**src/rtl/regread_stage_pkg.sv**
```systemverilog
// Shared constants and types for the operand-fetch stage and its decode/execute neighbours.
package regread_stage_pkg;
  localparam int XLEN      = 32;
  localparam int NREGS     = 32;
  localparam int REG_IDX_W = 5;
  localparam int CTRL_W    = 16;

  typedef logic [REG_IDX_W-1:0] reg_idx_t;
  typedef logic [CTRL_W-1:0]    ctrl_t;
  typedef logic [NREGS-1:0]     reg_mask_t;

  // One-hot register mask; x0 never appears in it.
  function automatic reg_mask_t idx_onehot(input reg_idx_t idx);
    reg_mask_t m;
    m      = '0;
    m[idx] = 1'b1;
    m[0]   = 1'b0;
    return m;
  endfunction

  function automatic logic wb_hits(input logic wen, input reg_idx_t waddr, input reg_idx_t idx);
    return wen && (waddr == idx) && (idx != '0);
  endfunction
endpackage

```
**src/rtl/regread_stage_rf_scoreboard.sv**
```systemverilog
// Pending-write mask for in-flight destinations, with two source taps and one WAW tap.
module rf_scoreboard
  import regread_stage_pkg::*;
(
  input  logic                 clk,
  input  logic                 reset_n,
  input  logic                 set_en,
  input  logic [REG_IDX_W-1:0] set_idx,
  input  logic                 clr_en,
  input  logic [REG_IDX_W-1:0] clr_idx,
  input  logic [REG_IDX_W-1:0] rd_idx0,
  input  logic [REG_IDX_W-1:0] rd_idx1,
  input  logic [REG_IDX_W-1:0] waw_idx,
  output logic                 pend0,
  output logic                 pend1,
  output logic                 pend_waw
);
  reg_mask_t pending_r;
  reg_mask_t set_mask_s;
  reg_mask_t clr_mask_s;
  reg_mask_t pending_nxt_s;

  // Next mask: clear first so a same-cycle set of the same bit wins.
  always_comb begin
    set_mask_s    = '0;
    clr_mask_s    = '0;
    if (set_en) begin
      set_mask_s = idx_onehot(set_idx);
    end else begin
      set_mask_s = '0;
    end
    if (clr_en) begin
      clr_mask_s = idx_onehot(clr_idx);
    end else begin
      clr_mask_s = '0;
    end
    pending_nxt_s = (pending_r & ~clr_mask_s) | set_mask_s;
  end

  // Pending mask register.
  always_ff @(posedge clk or negedge reset_n) begin
    if (!reset_n) begin
      pending_r <= '0;
    end else begin
      pending_r <= pending_nxt_s;
    end
  end

  assign pend0    = pending_r[rd_idx0];
  assign pend1    = pending_r[rd_idx1];
  assign pend_waw = pending_r[waw_idx];
endmodule

```
**src/rtl/regread_stage.sv**
```systemverilog
// Operand-fetch stage: regfile read, same-cycle writeback forwarding, RAW/WAW stall,
// and a registered operand bundle toward execute over valid/ready.
module regread_stage
  import regread_stage_pkg::*;
(
  input  logic                 clk,
  input  logic                 reset_n,
  input  logic                 in_val,
  output logic                 in_rdy,
  input  logic [REG_IDX_W-1:0] in_rs1,
  input  logic [REG_IDX_W-1:0] in_rs2,
  input  logic                 in_use_rs1,
  input  logic                 in_use_rs2,
  input  logic [REG_IDX_W-1:0] in_rd,
  input  logic                 in_rd_wen,
  input  logic [CTRL_W-1:0]    in_ctrl,
  output logic [REG_IDX_W-1:0] rf_raddr0,
  output logic [REG_IDX_W-1:0] rf_raddr1,
  input  logic [XLEN-1:0]      rf_rdata0,
  input  logic [XLEN-1:0]      rf_rdata1,
  input  logic                 wb_wen,
  input  logic [REG_IDX_W-1:0] wb_waddr,
  input  logic [XLEN-1:0]      wb_wdata,
  input  logic                 squash,
  output logic                 out_val,
  input  logic                 out_rdy,
  output logic [XLEN-1:0]      out_op0,
  output logic [XLEN-1:0]      out_op1,
  output logic [REG_IDX_W-1:0] out_rd,
  output logic                 out_rd_wen,
  output logic [CTRL_W-1:0]    out_ctrl
);
  logic                 out_val_r;
  logic [XLEN-1:0]      op0_r;
  logic [XLEN-1:0]      op1_r;
  logic [REG_IDX_W-1:0] rd_r;
  logic                 rd_wen_r;
  ctrl_t                ctrl_r;

  logic                 fwd0_s, fwd1_s, fwd_rd_s;
  logic [XLEN-1:0]      op0_s, op1_s;
  logic                 pend0_s, pend1_s, pend_waw_s;
  logic                 held_rs1_s, held_rs2_s, held_rd_s;
  logic                 raw0_s, raw1_s, waw_s, hazard_s;
  logic                 in_rdy_s, in_fire_s, out_fire_s, sb_set_s;

  rf_scoreboard u_sb (
    .clk      (clk),
    .reset_n  (reset_n),
    .set_en   (sb_set_s),
    .set_idx  (rd_r),
    .clr_en   (wb_wen),
    .clr_idx  (wb_waddr),
    .rd_idx0  (in_rs1),
    .rd_idx1  (in_rs2),
    .waw_idx  (in_rd),
    .pend0    (pend0_s),
    .pend1    (pend1_s),
    .pend_waw (pend_waw_s)
  );

  assign rf_raddr0 = in_rs1;
  assign rf_raddr1 = in_rs2;

  // Writeback forwarding: the regfile does not bypass, so a same-cycle write is muxed in here.
  always_comb begin
    fwd0_s   = wb_hits(wb_wen, wb_waddr, in_rs1);
    fwd1_s   = wb_hits(wb_wen, wb_waddr, in_rs2);
    fwd_rd_s = wb_hits(wb_wen, wb_waddr, in_rd);
    op0_s    = fwd0_s ? wb_wdata : rf_rdata0;
    op1_s    = fwd1_s ? wb_wdata : rf_rdata1;
  end

  // Hazards: the held entry is not yet in the mask, so its rd is compared directly.
  always_comb begin
    held_rs1_s = out_val_r && rd_wen_r && (rd_r == in_rs1);
    held_rs2_s = out_val_r && rd_wen_r && (rd_r == in_rs2);
    held_rd_s  = out_val_r && rd_wen_r && (rd_r == in_rd);
    raw0_s     = in_use_rs1 && (in_rs1 != '0) && ((pend0_s && !fwd0_s) || held_rs1_s);
    raw1_s     = in_use_rs2 && (in_rs2 != '0) && ((pend1_s && !fwd1_s) || held_rs2_s);
    waw_s      = in_rd_wen && (in_rd != '0) && ((pend_waw_s && !fwd_rd_s) || held_rd_s);
    hazard_s   = raw0_s || raw1_s || waw_s;
    in_rdy_s   = reset_n && !hazard_s && !squash && (!out_val_r || out_rdy);
    in_fire_s  = in_val && in_rdy_s;
    out_fire_s = out_val_r && out_rdy;
    sb_set_s   = out_fire_s && !squash && rd_wen_r && (rd_r != '0);
  end

  // Operand bundle register: squash kills, input fire loads, output fire drains, else hold.
  always_ff @(posedge clk or negedge reset_n) begin
    if (!reset_n) begin
      out_val_r <= 1'b0;
      op0_r     <= '0;
      op1_r     <= '0;
      rd_r      <= '0;
      rd_wen_r  <= 1'b0;
      ctrl_r    <= '0;
    end else if (squash) begin
      out_val_r <= 1'b0;
    end else if (in_fire_s) begin
      out_val_r <= 1'b1;
      op0_r     <= op0_s;
      op1_r     <= op1_s;
      rd_r      <= in_rd;
      rd_wen_r  <= in_rd_wen;
      ctrl_r    <= in_ctrl;
    end else if (out_fire_s) begin
      out_val_r <= 1'b0;
    end else begin
      out_val_r <= out_val_r;
    end
  end

  assign in_rdy     = in_rdy_s;
  assign out_val    = out_val_r;
  assign out_op0    = op0_r;
  assign out_op1    = op1_r;
  assign out_rd     = rd_r;
  assign out_rd_wen = rd_wen_r;
  assign out_ctrl   = ctrl_r;
endmodule

```
**config.mk**
```make
export PLATFORM = asap7
export DESIGN_NAME = regread_stage
export DESIGN_NICKNAME = d
export VERILOG_FILES = /design/src/rtl/regread_stage_pkg.sv /design/src/rtl/regread_stage_rf_scoreboard.sv /design/src/rtl/regread_stage.sv
export SDC_FILE = /design/constraint.sdc
export NUM_CORES = 1
export LEC_CHECK = 0
export ABC_AREA = 1
export BUFFER_PORTS_ARGS = -buffer_cell BUFx4_ASAP7_75t_R
export CAP_MARGIN = 20
export CORE_ASPECT_RATIO = 2
export CORE_MARGIN = 1
export CORE_UTILIZATION = 35
export CORNER = WC
export CTS_BUF_LIST = BUFx4_ASAP7_75t_R
export CTS_CLUSTER_SIZE = 30
export DETAILED_ROUTE_END_ITERATION = 7
export PLACE_DENSITY = 0.63
export SLEW_MARGIN = 25
export SYNTH_ARGS = -nofsm -noshare
export SYNTH_HDL_FRONTEND = slang
export SYNTH_SLANG_ARGS = --single-unit
```
**constraint.sdc**
```tcl
# times in ps, capacitances in fF
create_clock -name clk -period 505 [get_ports clk]
set_input_delay 50.5 -clock clk [delete_from_list [all_inputs] [get_ports clk]]
set_output_delay 50.5 -clock clk [all_outputs]
set_load 2 [all_outputs]
```
==> results of run 1 <==
[cell families after synthesis]
| logic type | share of synthesized area, % |
|---|---|
| flops | 32.0 |
| simple gates | 30.6 |
| compound gates | 23.9 |
| buf+inv | 10.3 |
| xor+xnor | 3.22 |
| other cells | 0.0313 |
[cell usage after synthesis, drive strengths merged]
library cell / number
OR2: 9
NAND3: 89
OA21: 5
AOI21: 26
OR5: 2
AO21: 107
OAI21: 162
NOR3: 2
XOR2: 10
DFFASRHQN: 118
AND4: 6
AND3: 84
NAND2: 139
INV: 145
AND2: 19
NOR2: 48
AOI211: 7
BUF: 94
TIEHI: 1
XNOR2: 18
AOI22: 1
OAI22: 1
OR3: 8
[final cells by class]
type	count	area, µm²	area share [%]
Sequential cell	118	44.7	22.4
Clock buffer	17	1.74	0.870
Inverter	145	6.44	3.23
Multi-Input combinational cell	744	85.6	42.9
Tap cell	208	6.07	3.04
Tie cell	118	5.16	2.59
Timing Repair Buffer	460	47.8	24.0
Clock inverter	15	1.94	0.972
[through the flow]
stage | setup TNS (ps) | setup slack [ps]
3_5_place_dp | -4080 | -55.7
2_1_floorplan | -202 | -6.72
5_1_grt | -9259 | -130
4_1_cts | -6975 | -114
6_report | -7656 | -104
3_3_place_gp | -3933 | -51.5
[critical path: cells and delay by family, from the launching register on]
kind | cells | cell delay, ps
AND/OR/NAND/NOR | 5 | 167
flip-flops | 1 | 129
XOR/XNOR | 1 | 66
buffers and inverters | 2 | 57
AO/OA/AOI/OAI | 1 | 23
[flip-flops by register name (all words and copies together) (netlist names)]
register	flops
out_rd_wen	1
out_ctrl	16
out_op0	32
out_rd	5
u_sb.pending_r	31
out_val	1
out_op1	32
[power groups by stage]
stage / clock [mW] / combinational, mW / sequential, mW
2_1_floorplan: 0 / 0.310 / 0.308
3_3_place_gp: 0 / 0.496 / 0.315
3_5_place_dp: 0 / 0.499 / 0.315
4_1_cts: 0.169 / 0.523 / 0.309
5_1_grt: 0.176 / 0.552 / 0.311
6_report: 0.167 / 0.528 / 0.308
[final timing paths]
path / start / depth (start not counted) / slack (ps) / end
min in group asynchronous: reset_n / 4 / 26 / out_op1[7]$_DFFE_PN0P_
hold / removal: rf_rdata0[16] / 4 / 10 / out_op0[16]$_DFFE_PN0P_
max in group asynchronous: reset_n / 5 / 287 / u_sb.pending_r[6]$_DFF_PN0_
hold reg to reg: out_op0[5]$_DFFE_PN0P_ / 3 / 95 / out_op0[5]$_DFFE_PN0P_
setup / recovery: out_rd[0]$_DFFE_PN0P_ / 9 / -104 / in_rdy
setup reg to reg: u_sb.pending_r[11]$_DFF_PN0_ / 16 / -98 / out_rd[1]$_DFFE_PN0P_
[metal layers]
| layer | GRT usage, % | part of all wire, % | vias to the layer above | wire [µm] |
|---|---|---|---|---|
| M4 | 2.51 | 8.1 | 145 | 371 |
| M7 | 0 | 0 | - | 0 |
| M3 | 27.7 | 58 | 701 | 2670 |
| M2 | 20.5 | 29 | 6593 | 1350 |
| M6 | 0 | 0 | 0 | 0 |
| M5 | 3.98 | 4.6 | 0 | 212 |
| M1 | - | - | 4448 | - |
[what timing repair did]
action | 4_1_cts | 5_1_grt
cloned | 9 | 0
setup buffers | 15 | 6
endpoints found under the hold margin | 39 | 4
hold buffers | 44 | 4
setup endpoints to repair | 88 | 88
pin swaps | 48 | 53
resized for setup | 102 | 12
==> results.cfg, run 1 <==
[run_status]
run_status = complete, but fails checks
violated_checks = setup timing

[yosys]
synth_area_leader_cell = DFFASRHQNx1_ASAP7_75t_R
syn-mean-instance-area_um2 = 0.127
synth.ff_latch_count = 118
synthesis.instances = 1101
yosysTopAreaCellShare_pct = 32.0
synthesis.yosys.warnings = 1
synth.top_cells.by_area = DFFASRHQNx1_ASAP7_75t_R, OAI21x1_ASAP7_75t_R, NAND3x1_ASAP7_75t_R
synthesis.area_um2 = 140
synth_sequential_area_ratio_pct = 32.0
synth_cell_types = 31

[setup_path]
path_cells = XOR2x2 > NAND2x1 > OR5x1 > OAI21x1 > NAND2x1 > NAND2x1 > NOR2x2 > BUFx6f > BUFx6f
crit_slowest_cell = DFFASRHQNx1_ASAP7_75t_R
critical_path_peak_fanout = 4
critical_path.startpoint_type = flip-flop
critical-path-top-cell-by-count = NAND2x1_ASAP7_75t_R
crit_type = flip-flop to output pin
worst_ep_arrival_time_ps = 559
worst_ep_required_time_ps = 455
worstSetupEndpointType = output pin
critical-path-max-stage-delay_ps = 129

[layout]
num_antenna_cells = 0
most_common_cell_after_layout_fill_and_taps_aside = BUFx4_ASAP7_75t_R
finalInstanceArea_um2 = 200
final_util_pct = 50.4
final_cell_count_without_fillers = 1825
design.final.nets = 1745
layout_common_cells = BUFx4_ASAP7_75t_R, OAI21x1_ASAP7_75t_R, INVx1_ASAP7_75t_R, NAND2x1_ASAP7_75t_R, BUFx2_ASAP7_75t_R
final_layout_size_suffix_gt1_share_pct = 37.4
syn2layout_area_growth_pct = 42.9
fill_cells = 2162

[detailed_routing]
antenna_violating_nets_post_route = 0
wl_per_cell_um = 2.52
initialDrtViolationCount = 207
routed_via_density = 6.51
detail_route.wirelength_um = 4600
vias = 11900
drcViolationCount = 0
drt_first_pass_iters = 4

[floorplan]
design.core.area_um2 = 396
fp.dieW_um = 16.1
ioPinCount = 239
floorplan.die.height_um = 30.2
core.rowCount = 104
starting_utilization_of_the_core_area_pct = 35.3
dieArea_um2 = 487

[hold_path]
min-delay-path-class = primary input to flip-flop

[clocking]
clockRootBuffer = BUFx4_ASAP7_75t_R
clkSinkCount = 118
clkLatencyLatePin_ps = 115
cts_made_buffers = 17
worst_setup_hold_path_clk_slew_ps = 36
tritoncts = done
cts_buffer_depth = 2
ctsHtreeMaxLevel = 4

[grt]
globalRouteTotalUtil_pct = 11.4
globalRoute.totalOverflow = 0
grt_first_pass_wirelength_um = 6750
first_global_vias = 11400
maximum_number_of_pins_on_one_net_before_global_route_repair = 55

[timing]
final-hold-violation-count = 0
setup_viol = 88
rsz_0062_raised_after_global_routing = yes
hold_slack_ps = 9.95
timing.final.max_slew_violations = 0
setup_clock_skew_after_layout_ps = 8.25
min_period_ps = 609
finalCritPeriodShare_pct = 121
timing_worst_slew_pin_value_ps = 219
max_clock_freq_ghz = 1.64
max-slew-margin-rel_pct = 31.6
worst_slack_ps = -104

[power_and_ir_drop]
p_comb_share_pct = 52.7
clock_power_share_pct = 16.6
switching_share_pct = 41.0
power_density_nw_per_um2 = 5020
vdd_ir_drop_max_mv = 1.52
seq_power_share_pct = 30.7
design_power_total_mw = 1.00
internal-power_mw = 0.590
p_leak_nw = 2100
switching_power_total_mw = 0.411

[place]
dpl-instance-area_um2 = 181
placed_cells = 1714
post-dp-hpwl_um = 3630
io_buffer_count = 238
gp_congestion = 0.609

[job]
timing.max_cap.violations = 0
Power figures use the tool's default switching activity.
==> inputs of run 2 (changes only) <==
--- a/config.mk
+++ b/config.mk
@@ -5,7 +5,6 @@
 export SDC_FILE = /design/constraint.sdc
 export NUM_CORES = 1
 export LEC_CHECK = 0
-export ABC_AREA = 1
 export BUFFER_PORTS_ARGS = -buffer_cell BUFx4_ASAP7_75t_R
 export CAP_MARGIN = 20
 export CORE_ASPECT_RATIO = 2
@@ -15,7 +14,7 @@
 export CTS_BUF_LIST = BUFx4_ASAP7_75t_R
 export CTS_CLUSTER_SIZE = 30
 export DETAILED_ROUTE_END_ITERATION = 7
-export PLACE_DENSITY = 0.63
+export PLACE_DENSITY = 0.64
 export SLEW_MARGIN = 25
 export SYNTH_ARGS = -nofsm -noshare
 export SYNTH_HDL_FRONTEND = slang
==> results.cfg, run 2 <==
[run_status]
run_status = complete, but fails checks
violated_checks = setup timing

[place]
io_buffer_count = 238
placed_cells = 1526
dpl-instance-area_um2 = 160
gp_congestion = 0.613
post-dp-hpwl_um = 3230

[timing]
min_period_ps = 623
rsz_0062_raised_after_global_routing = yes
timing.final.max_slew_violations = 0
setup_clock_skew_after_layout_ps = 8.66
timing_worst_slew_pin_value_ps = 218
final-hold-violation-count = 0
hold_slack_ps = 9.08
setup_viol = 88
max_clock_freq_ghz = 1.60
max-slew-margin-rel_pct = 31.8
finalCritPeriodShare_pct = 123
worst_slack_ps = -118

[layout]
multiInputGateArea_um2 = 63.3
most_common_cell_after_layout_fill_and_taps_aside = BUFx4_ASAP7_75t_R
fill_cells = 1777
final_util_pct = 52.9
register_area_um2 = 44.7
num_antenna_cells = 0
finalInstanceArea_um2 = 182
design.final.nets = 1695
final_cell_count_without_fillers = 1761
syn2layout_area_growth_pct = 49.2
layout_common_cells = BUFx4_ASAP7_75t_R, BUFx2_ASAP7_75t_R, INVx1_ASAP7_75t_R, DFFASRHQNx1_ASAP7_75t_R, TIEHIx1_ASAP7_75t_R
final_layout_size_suffix_gt1_share_pct = 50.4

[yosys]
ys_async_sr_fraction_pct = 100
yosysTopAreaCellShare_pct = 36.7
synth_cell_types = 36
synth.ff_latch_count = 118
synthesis.instances = 936
synth.top_cells.by_area = DFFASRHQNx1_ASAP7_75t_R, OAI21x1_ASAP7_75t_R, OA21x2_ASAP7_75t_R
syn-mean-instance-area_um2 = 0.130
ys.flop_type = DFFASRHQNx1_ASAP7_75t_R
synthesis.yosys.warnings = 1
synth_commonest_cells = INVx1_ASAP7_75t_R, DFFASRHQNx1_ASAP7_75t_R, AO21x1_ASAP7_75t_R
synth_sequential_area_ratio_pct = 36.7
synth_area_leader_cell = DFFASRHQNx1_ASAP7_75t_R
synthesis.area_um2 = 122
synth.most_common_cell = INVx1_ASAP7_75t_R

[setup_path]
crit_type = flip-flop to flip-flop
critical_path.startpoint_type = flip-flop
worstSetupEndpointType = flip-flop
worst_ep_required_time_ps = 589
critical_path_peak_fanout = 6
worst_ep_arrival_time_ps = 707

[detailed_routing]
initialDrtViolationCount = 240
routed_via_density = 6.55
wl_m4_um = 401
vias = 11500
wl_per_cell_um = 2.40
m3_routed_length_um = 2340
antenna_violating_nets_post_route = 0
detail_route.wirelength_um = 4220
drt_first_pass_iters = 4
drcViolationCount = 0
detail_route.wirelength.m2_um = 1220

[grt]
maximum_number_of_pins_on_one_net_before_global_route_repair = 65
globalRoute.totalOverflow = 0
globalRouteTotalUtil_pct = 11.8
first_global_vias = 11100
grt_first_pass_wirelength_um = 6180

[floorplan]
fp.dieW_um = 15.2
starting_utilization_of_the_core_area_pct = 35.5
dieArea_um2 = 432
floorplan.die.height_um = 28.4
design.core.area_um2 = 344
ioPinCount = 239
core.rowCount = 97

[power_and_ir_drop]
power_density_nw_per_um2 = 5430
p_leak_nw = 2040
vdd_ir_drop_max_mv = 1.92

[job]
timing.max_cap.violations = 0

[clocking]
cts_made_buffers = 17
worst_setup_hold_path_clk_slew_ps = 34
clkSinkCount = 118
cts_buffer_depth = 2
clockRootBuffer = BUFx4_ASAP7_75t_R
ctsHtreeMaxLevel = 4
tritoncts = done
clkLatencyLatePin_ps = 115

[hold_path]
min-delay-path-class = primary input to flip-flop
==> run 2: cell count changes in the layout (fill, tap and decap cells not counted), sizes merged, moves of 37 or more <==
| cell | change |
|---|---|
| AND3 | -62 |
| OAI21 | -68 |
| OR3 | +37 |
| BUF | +112 |
| NAND2 | -95 |
| AOI21 | +39 |
| OA21 | +96 |
| NAND3 | -89 |
==> run 2: worst max-delay path: stages (launching register included) <==
cell                     delay, ps
DFFASRHQNx1_ASAP7_75t_R        100
BUFx3_ASAP7_75t_R               40
XOR2x2_ASAP7_75t_R              40
AND4x1_ASAP7_75t_R              24
AND5x1_ASAP7_75t_R              30
OR5x1_ASAP7_75t_R               79
AO31x2_ASAP7_75t_R              38
BUFx3_ASAP7_75t_R               26
OR3x2_ASAP7_75t_R               59
BUFx3_ASAP7_75t_R               35
NOR2x2_ASAP7_75t_R              25
BUFx6f_ASAP7_75t_R              36
BUFx12f_ASAP7_75t_R             26
OA21x2_ASAP7_75t_R              31
==> run 2: metal layers <==
metal | vias to the layer above | global-route usage (%) | share of wire (%)
M5 | 0 | 5.12 | 6.1
M1 | 4298 | - | -
M7 | - | 0 | 0
M4 | 154 | 3.02 | 9.5
M2 | 6337 | 20.9 | 29
M3 | 740 | 27.9 | 55
M6 | 0 | 0 | 0
==> run 2: cells by family (layout without fill, tap and decap cells) <==
group                     after synthesis  in the layout  share of synthesized area [%]
AOI/OAI and AO/OA                     411            411                           36.2
buffers and inverters                 220            733                           11.7
other                                   1            118                         0.0359
xor gates and xnor gates               25             25                           3.29
DFF                                   118            118                           36.7
and+or+nand+nor                       161            162                           12.1
==> run 2: metrics by stage <==
| stage | worst slack (ps) | power [mW] | TNS, ps |
|---|---|---|---|
| global route | -135 | 1.02 | -10978 |
| detailed placement | -100 | 0.807 | -8313 |
| global placement | -96.2 | 0.803 | -7961 |
| finish | -118 | 0.989 | -9622 |
| CTS | -117 | 0.988 | -9516 |
| floorplan | -49.2 | 0.626 | -3697 |
==> run 2: power breakdown <==
| group | internal, mW | switching, mW |
|---|---|---|
| clock | 0.0613 | 0.0898 |
| combinational | 0.278 | 0.224 |
| sequential | 0.296 | 0.0367 |
| total | 0.636 | 0.351 |
==> run 2: path summary, 6_finish.rpt <==
| kind | from | endpoint | slack (ps) | cells after the start |
|---|---|---|---|---|
| worst max-delay path | out_rd[2]$_DFFE_PN0P_ | out_ctrl[15]$_DFFE_PN0P_ | -118 | 13 |
| worst max register to register | out_rd[2]$_DFFE_PN0P_ | out_ctrl[15]$_DFFE_PN0P_ | -118 | 13 |
| worst min-delay path | wb_wdata[14] | out_op0[14]$_DFFE_PN0P_ | 9 | 4 |
| worst min register to register | u_sb.pending_r[20]$_DFF_PN0_ | u_sb.pending_r[20]$_DFF_PN0_ | 99 | 2 |
| max in group asynchronous | reset_n | out_op0[28]$_DFFE_PN0P_ | 207 | 7 |
| min in group asynchronous | reset_n | out_ctrl[5]$_DFFE_PN0P_ | 22 | 5 |
==> run 2: final cells by class <==
type                            count  share of cell area, %
Inverter                          131                   3.15
Tap cell                          194                   3.11
Multi-Input combinational cell    598                   34.8
Sequential cell                   118                   24.6
Clock buffer                       19                   1.07
Timing Repair Buffer              570                   29.9
Tie cell                          118                   2.84
Clock inverter                     13                  0.561
==> run 2: repair_timing <==
action / 4_1_cts / 5_1_grt
setup buffers: 36 / 3
endpoints found under the hold margin: 120 / 28
gates cloned: 6 / 1
gates resized for setup: 53 / 17
hold buffers: 130 / 28
pin swaps: 11 / 4
endpoints found under the setup margin: 88 / 88
==> inputs of run 3 (changes only) <==
--- a/config.mk
+++ b/config.mk
@@ -14,7 +14,7 @@
 export CTS_BUF_LIST = BUFx4_ASAP7_75t_R
 export CTS_CLUSTER_SIZE = 30
 export DETAILED_ROUTE_END_ITERATION = 7
-export PLACE_DENSITY = 0.64
+export PLACE_DENSITY = 0.62
 export SLEW_MARGIN = 25
 export SYNTH_ARGS = -nofsm -noshare
 export SYNTH_HDL_FRONTEND = slang
==> constraint.sdc (replaced) <==
# times in ps, capacitances in fF
create_clock -name clk -period 720 [get_ports clk]
set_input_delay 72 -clock clk [delete_from_list [all_inputs] [get_ports clk]]
set_output_delay 72 -clock clk [all_outputs]
set_load 2 [all_outputs]
==> results.cfg, run 3 (synthesized netlist as in run 2, its figures left out) <==
[timing]
max-slew-margin-rel_pct = 28.2
final-hold-violation-count = 0
finalCritPeriodShare_pct = 95.8
setup_clock_skew_after_layout_ps = 7.71
max_clock_freq_ghz = 1.45
min_period_ps = 690
timing_worst_slew_pin_value_ps = 230
timing.setup.tns_ps = 0
timing.final.max_slew_violations = 0
setup_viol = 0
rsz_0062_raised_after_global_routing = no

[clocking]
clockRootBuffer = BUFx4_ASAP7_75t_R
cts_made_buffers = 17
worst_setup_hold_path_clk_slew_ps = 38
tritoncts = done
clkSinkCount = 118
clkLatencyLatePin_ps = 115
cts_buffer_depth = 2
ctsHtreeMaxLevel = 4

[floorplan]
core.rowCount = 97
floorplan.die.height_um = 28.4
ioPinCount = 239
dieArea_um2 = 432
starting_utilization_of_the_core_area_pct = 35.5
fp.dieW_um = 15.2
design.core.area_um2 = 344

[setup_path]
critical_path.startpoint_type = flip-flop
worstSetupEndpointType = output pin
critical_path_peak_fanout = 39
worst_ep_arrival_time_ps = 618
worst_ep_required_time_ps = 648
crit_type = flip-flop to output pin

[grt]
globalRoute.totalOverflow = 0
globalRouteTotalUtil_pct = 10.8
maximum_number_of_pins_on_one_net_before_global_route_repair = 60
first_global_vias = 9675
grt_first_pass_wirelength_um = 5640

[layout]
syn2layout_area_growth_pct = 29.6
most_common_cell_after_layout_fill_and_taps_aside = BUFx4_ASAP7_75t_R
layout_common_cells = BUFx4_ASAP7_75t_R, INVx1_ASAP7_75t_R, DFFASRHQNx1_ASAP7_75t_R, TIEHIx1_ASAP7_75t_R, AO21x1_ASAP7_75t_R
final_util_pct = 46.0
final_layout_size_suffix_gt1_share_pct = 40.4
design.final.nets = 1436
fill_cells = 1806
num_antenna_cells = 0

[detailed_routing]
initialDrtViolationCount = 228
vias = 10400
routed_via_density = 6.91
drt_first_pass_iters = 3
detail_route.wirelength_um = 3850
drcViolationCount = 0
wl_per_cell_um = 2.56
antenna_violating_nets_post_route = 0

[power_and_ir_drop]
seq_power_share_pct = 36.4
internal-power_mw = 0.417
switching_share_pct = 36.3
p_leak_nw = 1540
vdd_ir_drop_max_mv = 1.39
switching_power_total_mw = 0.239
clock_power_share_pct = 16.3
p_comb_share_pct = 47.2
power_density_nw_per_um2 = 4160

[place]
io_buffer_count = 238
post-dp-hpwl_um = 2940
gp_congestion = 0.590

[run_status]
run_status = finished clean

[hold_path]
min-delay-path-class = primary input to flip-flop

[job]
timing.max_cap.violations = 0
-- run 3: final timing paths --
check                                             startpoint                      endpoint  slack, ps  cells after the start
worst min register to register  u_sb.pending_r[20]$_DFF_PN0_  u_sb.pending_r[20]$_DFF_PN0_        100                      2
worst max register to register         out_rd[2]$_DFFE_PN0P_       out_op1[22]$_DFFE_PN0P_         56                     10
max in group asynchronous                            reset_n       out_op1[17]$_DFFE_PN0P_        560                      7
worst max-delay path             u_sb.pending_r[9]$_DFF_PN0_                        in_rdy         30                      9
worst min-delay path                            rf_rdata0[8]        out_op0[8]$_DFFE_PN0P_         13                      4
min in group asynchronous                            reset_n   u_sb.pending_r[8]$_DFF_PN0_         20                      4
-- run 3: area by class of cell --
cell class / instances / area [µm²] / area share, %
Multi-Input combinational cell: 597 / 62.9 / 39.8
Clock buffer: 17 / 1.74 / 1.10
Sequential cell: 118 / 44.7 / 28.3
Tie cell: 118 / 5.16 / 3.27
Clock inverter: 15 / 1.50 / 0.950
Timing Repair Buffer: 312 / 30.5 / 19.3
Inverter: 131 / 5.74 / 3.64
Tap cell: 194 / 5.66 / 3.58
-- run 3: repair_timing --
action | in CTS | in global routing
hold endpoints to repair | 95 | 1
setup buffers | 1 | 3
endpoints found under the setup margin | 1 | 1
gates resized for setup | 0 | 3
hold buffers | 36 | 1
-- run 3: routing by layer --
| metal | share of wire [%] | vias to the layer above | global-route usage (%) | wire [µm] |
|---|---|---|---|---|
| M1 | - | 3780 | - | - |
| M2 | 32 | 5836 | 20.5 | 1220 |
| M3 | 55 | 627 | 24.9 | 2120 |
| M4 | 9.0 | 132 | 3.11 | 346 |
| M5 | 4.3 | 2 | 3.52 | 164 |
| M6 | 0 | 0 | 0 | 0 |
| M7 | 0 | - | 0 | 0 |
-- run 3: stage by stage --
| step | worst slack [ps] | instance area [µm²] | power (mW) | hold WS (ps) | instances |
|---|---|---|---|---|---|
| after floorplan | 141 | 127 | 0.436 | 43.8 | 1053 |
| after global placement | 48.7 | 151 | 0.547 | 93.5 | 1426 |
| after detailed placement | 42.9 | 151 | 0.549 | 93.7 | 1426 |
| after CTS | 0.417 | 157 | 0.659 | 7.71 | 1495 |
| after global routing | 0.655 | 158 | 0.681 | 0.786 | 1502 |
| final | 30.5 | 158 | 0.657 | 12.8 | 1502 |
-- run 3: worst max-delay path, stage by stage, from the launching register on --
cell	delay (ps)
DFFASRHQNx1_ASAP7_75t_R	115
NAND2x1_ASAP7_75t_R	20
OA211x2_ASAP7_75t_R	55
OA21x2_ASAP7_75t_R	39
OR4x1_ASAP7_75t_R	60
AND4x1_ASAP7_75t_R	35
OA211x2_ASAP7_75t_R	67
BUFx12f_ASAP7_75t_R	45
NOR3x1_ASAP7_75t_R	21
BUFx4_ASAP7_75t_R	42
-- run 3: power groups by stage --
stage	Combinational [mW]	Sequential (mW)	Clock, mW
finish	0.310	0.239	0.107
global route	0.324	0.242	0.115
CTS	0.309	0.240	0.110
detailed placement	0.305	0.244	0
global placement	0.303	0.244	0
floorplan	0.201	0.235	0
